File: src/rtl/y_alu_pkg.sv
`default_nettype none
// ============================================================================
// Module      : y_alu_pkg
// Description : Op-code constants and default datapath width for y_alu.
// Revision    : 1.0
// ============================================================================
package y_alu_pkg;

    localparam int c_width_default = 32;

    localparam logic [2:0] c_op_and = 3'b000;
    localparam logic [2:0] c_op_or  = 3'b001;
    localparam logic [2:0] c_op_add = 3'b010;
    localparam logic [2:0] c_op_sub = 3'b110;
    localparam logic [2:0] c_op_slt = 3'b111;

endpackage
`default_nettype wire

File: src/rtl/y_arith.sv
`default_nettype none
// ============================================================================
// Module      : y_arith
// Description : WIDTH-bit adder/subtractor; sub=1 computes a + ~b + 1.
// Revision    : 1.0
// ============================================================================
module y_arith
    import y_alu_pkg::*;
#(
    parameter int WIDTH = c_width_default
) (
    input  logic [WIDTH-1:0] a,
    input  logic [WIDTH-1:0] b,
    input  logic             sub,
    output logic [WIDTH-1:0] sum,
    output logic             cout
);

    logic [WIDTH-1:0] w_b;
    logic [WIDTH:0]   w_full;

    assign w_b    = sub ? ~b : b;
    assign w_full = {1'b0, a} + {1'b0, w_b} + {{WIDTH{1'b0}}, sub};
    assign sum    = w_full[WIDTH-1:0];
    assign cout   = w_full[WIDTH];

endmodule
`default_nettype wire

File: src/rtl/y_alu.sv
`default_nettype none
// ============================================================================
// Module      : y_alu
// Description : Combinational ALU (AND/OR/ADD/SUB/SLT) with zero flag and a
//               registered copy of result and flag.
// Revision    : 1.0
// ============================================================================
module y_alu
    import y_alu_pkg::*;
#(
    parameter int WIDTH = c_width_default
) (
    input  logic             clk,
    input  logic             reset,
    input  logic [WIDTH-1:0] a,
    input  logic [WIDTH-1:0] b,
    input  logic [2:0]       op,
    output logic [WIDTH-1:0] z,
    output logic             ex,
    output logic [WIDTH-1:0] z_q,
    output logic             ex_q
);

    logic [WIDTH-1:0] w_sum;
    logic             w_cout;
    logic             w_sub;
    logic [WIDTH-1:0] w_z;
    logic [WIDTH-1:0] r_z_q;
    logic             r_ex_q;

    // SUB and SLT both have op[2] set; the unused 100/101 codes ignore the adder.
    assign w_sub = op[2];

    y_arith #(
        .WIDTH (WIDTH)
    ) u_arith (
        .a    (a),
        .b    (b),
        .sub  (w_sub),
        .sum  (w_sum),
        .cout (w_cout)
    );

    always_comb begin
        w_z = '0;
        case (op)
            c_op_and: w_z = a & b;
            c_op_or:  w_z = a | b;
            c_op_add: w_z = w_sum;
            c_op_sub: w_z = w_sum;
            // Unsigned a < b exactly when the subtraction borrows.
            c_op_slt: w_z = {{(WIDTH-1){1'b0}}, ~w_cout};
            default:  w_z = '0;
        endcase
    end

    assign z  = w_z;
    assign ex = (w_z == '0);

    always_ff @(posedge clk) begin
        if (reset) begin
            r_z_q  <= '0;
            r_ex_q <= 1'b1;
        end else begin
            r_z_q  <= w_z;
            r_ex_q <= ex;
        end
    end

    assign z_q  = r_z_q;
    assign ex_q = r_ex_q;

endmodule
`default_nettype wire

File: config.mk
export PLATFORM = asap7
export DESIGN_NAME = y_alu
export DESIGN_NICKNAME = d
export VERILOG_FILES = /design/src/rtl/y_alu_pkg.sv /design/src/rtl/y_arith.sv /design/src/rtl/y_alu.sv
export SDC_FILE = /design/constraint.sdc
export NUM_CORES = 1
export LEC_CHECK = 0
export BUFFER_PORTS_ARGS = -buffer_cell BUFx2_ASAP7_75t_R
export CAP_MARGIN = 20
export CELL_PAD_IN_SITES_DETAIL_PLACEMENT = 0
export CELL_PAD_IN_SITES_GLOBAL_PLACEMENT = 1
export CORE_AREA = 1 1 24.2 15.2
export CORNER = BC
export DETAILED_ROUTE_END_ITERATION = 16
export DIE_AREA = 0 0 25.2 16.2
export GPL_TIMING_DRIVEN = 0
export HOLD_SLACK_MARGIN = 8.0
export PLACE_DENSITY_LB_ADDON = 0.25
export SYNTH_ARGS = -nofsm -noshare
export SYNTH_HDL_FRONTEND = slang
export SYNTH_SLANG_ARGS = --single-unit
File: constraint.sdc
# times in ps, capacitances in fF
create_clock -name clk -period 860 [get_ports clk]
set_input_delay 129 -clock clk [delete_from_list [all_inputs] [get_ports clk]]
set_output_delay 129 -clock clk [all_outputs]
set_load 0.5 [all_outputs]
==> impl_results.md, run 1 <==
- Final design utilization: 37.92%
- First-pass GRT wire length: 5.231 mm
- CP top delay family: buffers and inverters
- Final instance area: 123.3 µm²
- Ports: 135
- Placement Cell Area: 122.3 µm²
- Fillers: 1718
- Detailed Route WL: 3.709 mm
- Syn_nets: 1075
- Worst path cell trace: BUFx2, BUFx12f, BUFx4f, BUFx4f, BUFx3, BUFx2, BUFx2, XNOR2x2, FAx1, NOR2x1, MAJx2, INVx1, AO32x1, BUFx6f, AO22x2, AO21x1, AOI221x1, XOR2x1, OA211x2, AND5x1, AND5x1, AND2x2, BUFx2
- Area leader, netlist: DFFHQNx1
- H-Tree Depth: 2
- Chip height: 16.20 µm
- Tot GR Track Use: 10.52%
- DR iter-0 viols: 210
- Sequential share of power: 18.0%
- Number of distinct library cells after synthesis: 56
- Width of the die: 25.20 µm
- Critical path's most frequent cell: BUFx2
- VDD IR max: 934.5 µV
- MaxCap Viol Count: 0
- WL M4: 517 µm
- # clock sinks: 33
- Clock power share: 13.6%
- Cells after Synth: 1005
- Top-area cell type share of the netlist area: 8.613%
- Setup tns final: 0 ps
- Fin. Hold Viols: 0
- Yosys warns: 1
- Max Root-Sink Buffers: 2
- Overflow left after global routing: 0
- Status: finished clean
- FF+latch count, synth: 33
- Main area contributors after synthesis: DFFHQNx1, XNOR2x2, MAJx2
- Fin Hold WS: 108.1 ps
- Drt wl/cell: 3.043 µm
- TritonCTS clock tree: done
- Clk slew on worst S/H paths: 10 ps
- Switch Pwr: 0.1509 mW
- CP Launch Type: primary input
- RSZ-0062 raised after global routing: no
- Critical path capture point type: output port
- Drt drc: 0
- Pwr Total: 0.3658 mW
- Register area: 9.623 µm²
- Switching share of power: 41.26%
- IO buf count: 103
- Ant. Diodes: 0
- Num rows: 52
- Antenna viol nets, final: 0
- Asr flop ratio synth: 0%
- Via density: 8.252
- Final min period: 833.7 ps
- Via count: 10059
- Comb power frac: 68.4%
- Share of cells above drive strength 1: 46.28%
- Worst setup path category: in -> out
- Hold buffers post-CTS: 0
- Nets: 1185
- Largest net degree at the start of global routing: 11
- Post-CTS sizing: 0
- Critical Path Fanout Max: 10
- Average cell area after synthesis: 0.1112 µm²
- Syn-to-layout area delta: 10.39%
- Critical path required time: 731 ps
- Fin. max-slew vios: 0
- HP Class: in -> reg
- Final HPWL DP: 3.049 mm
- Max_slew headroom: 75.10%
- Lkg Pwr: 85.28 nW
- CTS Buf Count: 5
- Drt pass-1 iters: 6
- Hold wc startpoint: reset
- M2 WL: 1.766 mm
- Int Power: 0.2148 mW
- Number of global-route vias before repair: 8317
- End of the critical path: ex
- Highest Signal Layer: M5
- Multi-input gate area: 89.07 µm²
- Initial core utilization: 34.35%
- Cell Area, Synth: 111.7 µm²
- Placeable Area: 325.3 µm²
- CP bufs+invs: 10
- Main synth FF type: DFFHQNx1
- Setup-failing EPs final: 0
- Sequential area share after synthesis: 8.613%
- M3 wire len: 1.340 mm
- PD cells: 2966 nW/µm²
- Critical Path Stages: 23
- Least-Margin Pin Slew: 79.68 ps
- Crit path from: op[2]
- Arrival time at the worst endpoint: 705 ps
- Die area: 408.2 µm²
- Slowest-stage cell, CP: AND5x1
- Critical Path Max Stage Delay: 35 ps
- Global placer's final weighted congestion: 0.6225
- Peak Freq: 1.199 GHz
- Postcts setup bufs: 0
- CTS root buf: BUFx8
- Final worst-path cycle share: 96.95%
## cells by family (layout without fill, tap and decap cells)
group | after synthesis | after routing | share of synthesized area, %
compound gates | 250 | 250 | 28.24
xor+xnor | 78 | 78 | 11.31
fa+ha+maj | 60 | 60 | 7.112
buf+inv | 199 | 309 | 11.67
flops | 33 | 33 | 8.613
simple gates | 385 | 385 | 33.05
## area by class of cell
| class | instances | share of cell area (%) |
|---|---|---|
| flip-flops and latches | 33 | 7.802 |
| plain buffers | 75 | 6.112 |
| repair buffers | 103 | 6.088 |
| inverters | 124 | 4.457 |
| well taps | 104 | 2.459 |
| multi-input cells | 773 | 72.22 |
| clock buffers | 7 | 0.8630 |
## worst min path at each step
stage	to	slack, ps	depth (start not counted)
2_1_floorplan	z_q[23]	142	2
3_3_place_gp	z_q[23]	145	2
3_5_place_dp	z_q[23]	146	2
4_1_cts	z_q[23]	107	2
5_1_grt	z_q[17]	107	2
6_report	z_q[23]	108	2
## through the flow
stage	cells	worst slack (ps)
global placement	1212	34.01
finish	1219	26.26
CTS	1219	34.76
global route	1219	13.72
detailed placement	1212	36.27
floorplan	1005	154.1
## metal layers
layer	vias to the layer above	track usage [%]
M1	3711	-
M2	5507	30.49
M3	776	15.78
M4	65	3.703
M5	0	1.735
M6	0	0
M7	-	0
## sequential cells by signal, indices dropped and copies added, names as in the netlist
| signal | count |
|---|---|
| ex_q | 1 |
| z_q | 32 |
## synth_stat cells (all sizes together), types with 2 or more instances
master	n
OR2	28
XNOR2	55
NOR3	2
AOI221	7
OA211	16
OR5	2
AO31	17
OR4	25
XOR2	23
OAI22	2
NAND2	78
AND4	18
DFFHQN	33
AOI21	20
OAI21	13
AND5	10
AO22	4
BUF	75
OA21	15
AOI22	6
OA22	3
OR3	29
AND2	83
OA222	2
NOR2	49
NAND3	13
AO221	20
AO21	87
MAJ	59
INV	124
AND3	48
AO211	7
AO32	24
AOI211	6
## power by group through the flow
| stage | clock network, mW | logic, mW | registers (mW) |
|---|---|---|---|
| finish | 0.0496 | 0.250 | 0.0658 |
| global route | 0.0523 | 0.260 | 0.0660 |
| CTS | 0.0505 | 0.249 | 0.0658 |
| detailed placement | 0 | 0.249 | 0.0674 |
| global placement | 0 | 0.249 | 0.0674 |
| floorplan | 0 | 0.199 | 0.0673 |
## cells in the final DEF, fill, tap and decap left out, types with 21 or more instances in the layout
cell      netlist  final
AO21x1         82     82
INVx1         123    123
AND2x2         81     81
OR4x1          24     24
DFFHQNx1       33     33
NAND2x1        78     78
XNOR2x2        49     49
AND3x1         48     48
MAJx2          59     59
BUFx2          39    143
OR2x2          21     21
NOR2x1         48     48
AO32x1         23     23
(Power assumes the default switching activity.)
==> run 2: changes to the inputs <==
--- a/config.mk
+++ b/config.mk
@@ -5,14 +5,15 @@
 export SDC_FILE = /design/constraint.sdc
 export NUM_CORES = 1
 export LEC_CHECK = 0
+export ABC_AREA = 1
 export BUFFER_PORTS_ARGS = -buffer_cell BUFx2_ASAP7_75t_R
 export CAP_MARGIN = 20
 export CELL_PAD_IN_SITES_DETAIL_PLACEMENT = 0
 export CELL_PAD_IN_SITES_GLOBAL_PLACEMENT = 1
-export CORE_AREA = 1 1 24.2 15.2
+export CORE_AREA = 1 1 21.8 13.8
 export CORNER = BC
 export DETAILED_ROUTE_END_ITERATION = 16
-export DIE_AREA = 0 0 25.2 16.2
+export DIE_AREA = 0 0 22.8 14.8
 export GPL_TIMING_DRIVEN = 0
 export HOLD_SLACK_MARGIN = 8.0
 export PLACE_DENSITY_LB_ADDON = 0.25
==> impl_results.md, run 2 <==
- Final worst-path cycle share: 69.40% (was 96.95%)
- Num rows: 47 (was 52)
- Top-area cell type share of the netlist area: 13.39% (was 8.613%)
- Fin. Hold Viols: 0 (unchanged)
- Cell Area, Synth: 89.74 µm² (was 111.7 µm²)
- Cell with the most instances after synthesis: INVx1 (unchanged)
- Largest net degree at the start of global routing: 13 (was 11)
- Fin. max-slew vios: 0 (unchanged)
- Switching share of power: 48.39% (was 41.26%)
- Sequential share of power: 17.4% (was 18.0%)
- Cells after Synth: 846 (was 1005)
- CP Launch Type: primary input (unchanged)
- FF+latch count, synth: 33 (unchanged)
- Hold buffers post-CTS: 0 (unchanged)
- Int Power: 0.1918 mW (was 0.2148 mW)
- Number of global-route vias before repair: 6366 (was 8317)
- Clk slew on worst S/H paths: 18 ps (was 10 ps)
- Via count: 7188 (was 10059)
- Critical Path Fanout Max: 10 (unchanged)
- Main area contributors after synthesis: AOI21x1, OAI21x1, XOR2x2 (was DFFHQNx1, XNOR2x2, MAJx2)
- Drt pass-1 iters: 3 (was 6)
- Post-CTS sizing: 0 (unchanged)
- HP Class: in -> reg (unchanged)
- Switch Pwr: 0.1798 mW (was 0.1509 mW)
- Area leader, netlist: AOI21x1 (was DFFHQNx1)
- Sequential area share after synthesis: 10.72% (was 8.613%)
- Postcts setup bufs: 0 (unchanged)
- Placeable Area: 263.1 µm² (was 325.3 µm²)
- DR iter-0 viols: 109 (was 210)
- WL M4: 165 µm (was 517 µm)
- Chip height: 14.80 µm (was 16.20 µm)
- RSZ-0062 raised after global routing: no (unchanged)
- Peak Freq: 1.675 GHz (was 1.199 GHz)
- Arrival time at the worst endpoint: 468 ps (was 705 ps)
- First-pass GRT wire length: 3.760 mm (was 5.231 mm)
- PD cells: 3644 nW/µm² (was 2966 nW/µm²)
- Global placer's final weighted congestion: 0.5908 (was 0.6225)
- Worst setup path category: in -> out (unchanged)
- Max Root-Sink Buffers: 2 (unchanged)
- VDD IR max: 969.5 µV (was 934.5 µV)
- H-Tree Depth: 2 (unchanged)
- Most frequent cells after synthesis: INVx1, NOR2x1, AOI21x1, NAND2x1, OAI21x1 (was INVx1, AO21x1, AND2x2, NAND2x1, MAJx2)
- Width of the die: 22.80 µm (was 25.20 µm)
- Drt wl/cell: 2.420 µm (was 3.043 µm)
- Number of distinct library cells after synthesis: 33 (was 56)
- Average cell area after synthesis: 0.1061 µm² (was 0.1112 µm²)
- MaxCap Viol Count: 0 (unchanged)
- Setup-failing EPs final: 0 (unchanged)
- Fin Hold WS: 109.8 ps (was 108.1 ps)
- Least-Margin Pin Slew: 82.04 ps (was 79.68 ps)
- IO buf count: 115 (was 103)
- Ports: 135 (unchanged)
- Yosys warns: 1 (unchanged)
- Worst path cell trace: BUFx6f, BUFx4f, XOR2x2, INVx1, FAx1, NAND3x1, OAI21x1, AOI21x1, OAI21x1, OR2x4, AOI21x1, NAND2x1, NOR2x1, NAND2x1, NOR2x1, NAND2x2, NOR2x2, BUFx2 (was BUFx2, BUFx12f, BUFx4f, BUFx4f, BUFx3, BUFx2, BUFx2, XNOR2x2, FAx1, NOR2x1, MAJx2, INVx1, AO32x1, BUFx6f, AO22x2, AO21x1, AOI221x1, XOR2x1, OA211x2, AND5x1, AND5x1, AND2x2, BUFx2)
- M3 wire len: 962 µm (was 1.340 mm)
- Syn_nets: 916 (was 1075)
- # clock sinks: 33 (unchanged)
- Die area: 337.4 µm² (was 408.2 µm²)
- Critical Path Max Stage Delay: 36 ps (was 35 ps)
- Syn-to-layout area delta: 13.65% (was 10.39%)
- Detailed Route WL: 2.572 mm (was 3.709 mm)
- Tot GR Track Use: 9.348% (was 10.52%)
- Slowest-stage cell, CP: FAx1 (was AND5x1)
- Commonest non-fill, non-tap cell in the layout: INVx1 (was BUFx2)
- CTS Buf Count: 5 (unchanged)
- Fillers: 1474 (was 1718)
- Clock power share: 15.8% (was 13.6%)
- Initial core utilization: 34.10% (was 34.35%)
- Most frequent cells in the layout: INVx1, BUFx2, NOR2x1 (was BUFx2, INVx1, AO21x1)
- CTS root buf: BUFx4 (was BUFx8)
- Critical path capture point type: output port (unchanged)
- Setup tns final: 0 ps (unchanged)
- Main synth FF type: DFFHQNx1 (unchanged)
- Comb power frac: 66.8% (was 68.4%)
- Register area: 9.623 µm² (unchanged)
- Via density: 6.762 (was 8.252)
- Critical path required time: 731 ps (about the same)
- CP top delay family: simple AND/OR/NAND/NOR gates (was buffers and inverters)
- TritonCTS clock tree: done (unchanged)
- Ant. Diodes: 0 (unchanged)
- Lkg Pwr: 64.38 nW (was 85.28 nW)
- Number of flip-flops in the largest register: 32 (unchanged)
- Antenna viol nets, final: 0 (unchanged)
- Asr flop ratio synth: 0% (unchanged)
- CP bufs+invs: 4 (was 10)
- Drt drc: 0 (unchanged)
- Pwr Total: 0.3717 mW (was 0.3658 mW)
- Status: finished clean (unchanged)
- Max_slew headroom: 74.36% (was 75.10%)
- Multi-input gate area: 70.44 µm² (was 89.07 µm²)
- Final design utilization: 38.76% (was 37.92%)
- Final min period: 596.9 ps (was 833.7 ps)
- Final HPWL DP: 2.250 mm (was 3.049 mm)
- Share of cells above drive strength 1: 36.02% (was 46.28%)
- M2 WL: 1.355 mm (was 1.766 mm)
- Nets: 1038 (was 1185)
- Overflow left after global routing: 0 (unchanged)
-- run 2: cell count changes in the layout (fill, tap and decap cells not counted), sizes merged, moves of 44 or more --
| cell | previous run | this run |
|---|---|---|
| XOR2 | 23 | 70 |
| AOI21 | 20 | 103 |
| AND3 | 48 | 2 |
| AO21 | 87 | 9 |
| NOR2 | 49 | 113 |
| MAJ | 59 | 15 |
| OAI21 | 13 | 96 |
-- run 2: layout make-up --
cell class / instances / area share, %
Timing Repair Buffer: 115 / 8.220
Buffer: 34 / 2.916
Clock inverter: 2 / 0.1716
Inverter: 153 / 6.576
Tap cell: 94 / 2.688
Multi-Input combinational cell: 626 / 69.06
Sequential cell: 33 / 9.435
Clock buffer: 6 / 0.9292
-- run 2: power groups by stage --
stage / clock, mW / sequential, mW / combinational (mW)
6_report: 0.0587 / 0.0648 / 0.248
5_1_grt: 0.0614 / 0.0650 / 0.261
4_1_cts: 0.0597 / 0.0649 / 0.250
3_5_place_dp: 0 / 0.0671 / 0.249
3_3_place_gp: 0 / 0.0671 / 0.249
2_1_floorplan: 0 / 0.0670 / 0.203
-- run 2: kinds of logic (layout without fill, tap and decap cells) --
group | count (synthesis) | in the layout | share of synthesized area (%)
flip-flops | 33 | 33 | 10.72
AND/OR/NAND/NOR | 292 | 292 | 30.82
buffers and inverters | 187 | 310 | 10.79
AO/OA/AOI/OAI | 232 | 232 | 29.85
XOR/XNOR | 86 | 86 | 15.40
adder cells (fa/ha/maj) | 16 | 16 | 2.421
-- run 2: per-layer routing --
| layer | vias up | part of all wire (%) | global-route usage [%] |
|---|---|---|---|
| M6 | 0 | 0 | 0 |
| M1 | 2872 | - | - |
| M2 | 3886 | 53 | 26.42 |
| M7 | - | 0 | 0 |
| M3 | 344 | 37 | 14.41 |
| M4 | 86 | 6.4 | 2.654 |
| M5 | 0 | 3.5 | 2.119 |
-- run 2: path summary, 6_finish.rpt --
| check | cells past startpoint | slack, ps | end | start |
|---|---|---|---|---|
| hold / removal | 2 | 110 | z_q[22] | reset |
| setup / recovery | 18 | 263 | ex | op[2] |
-- run 2: stage by stage --
stage | std cells | instance area [µm²] | worst slack, ps
3_5_place_dp | 1055 | 100.9 | 264.0
3_3_place_gp | 1055 | 100.9 | 262.4
4_1_cts | 1063 | 102.0 | 263.3
2_1_floorplan | 846 | 89.74 | 334.2
6_report | 1063 | 102.0 | 263.1
5_1_grt | 1063 | 102.0 | 251.2
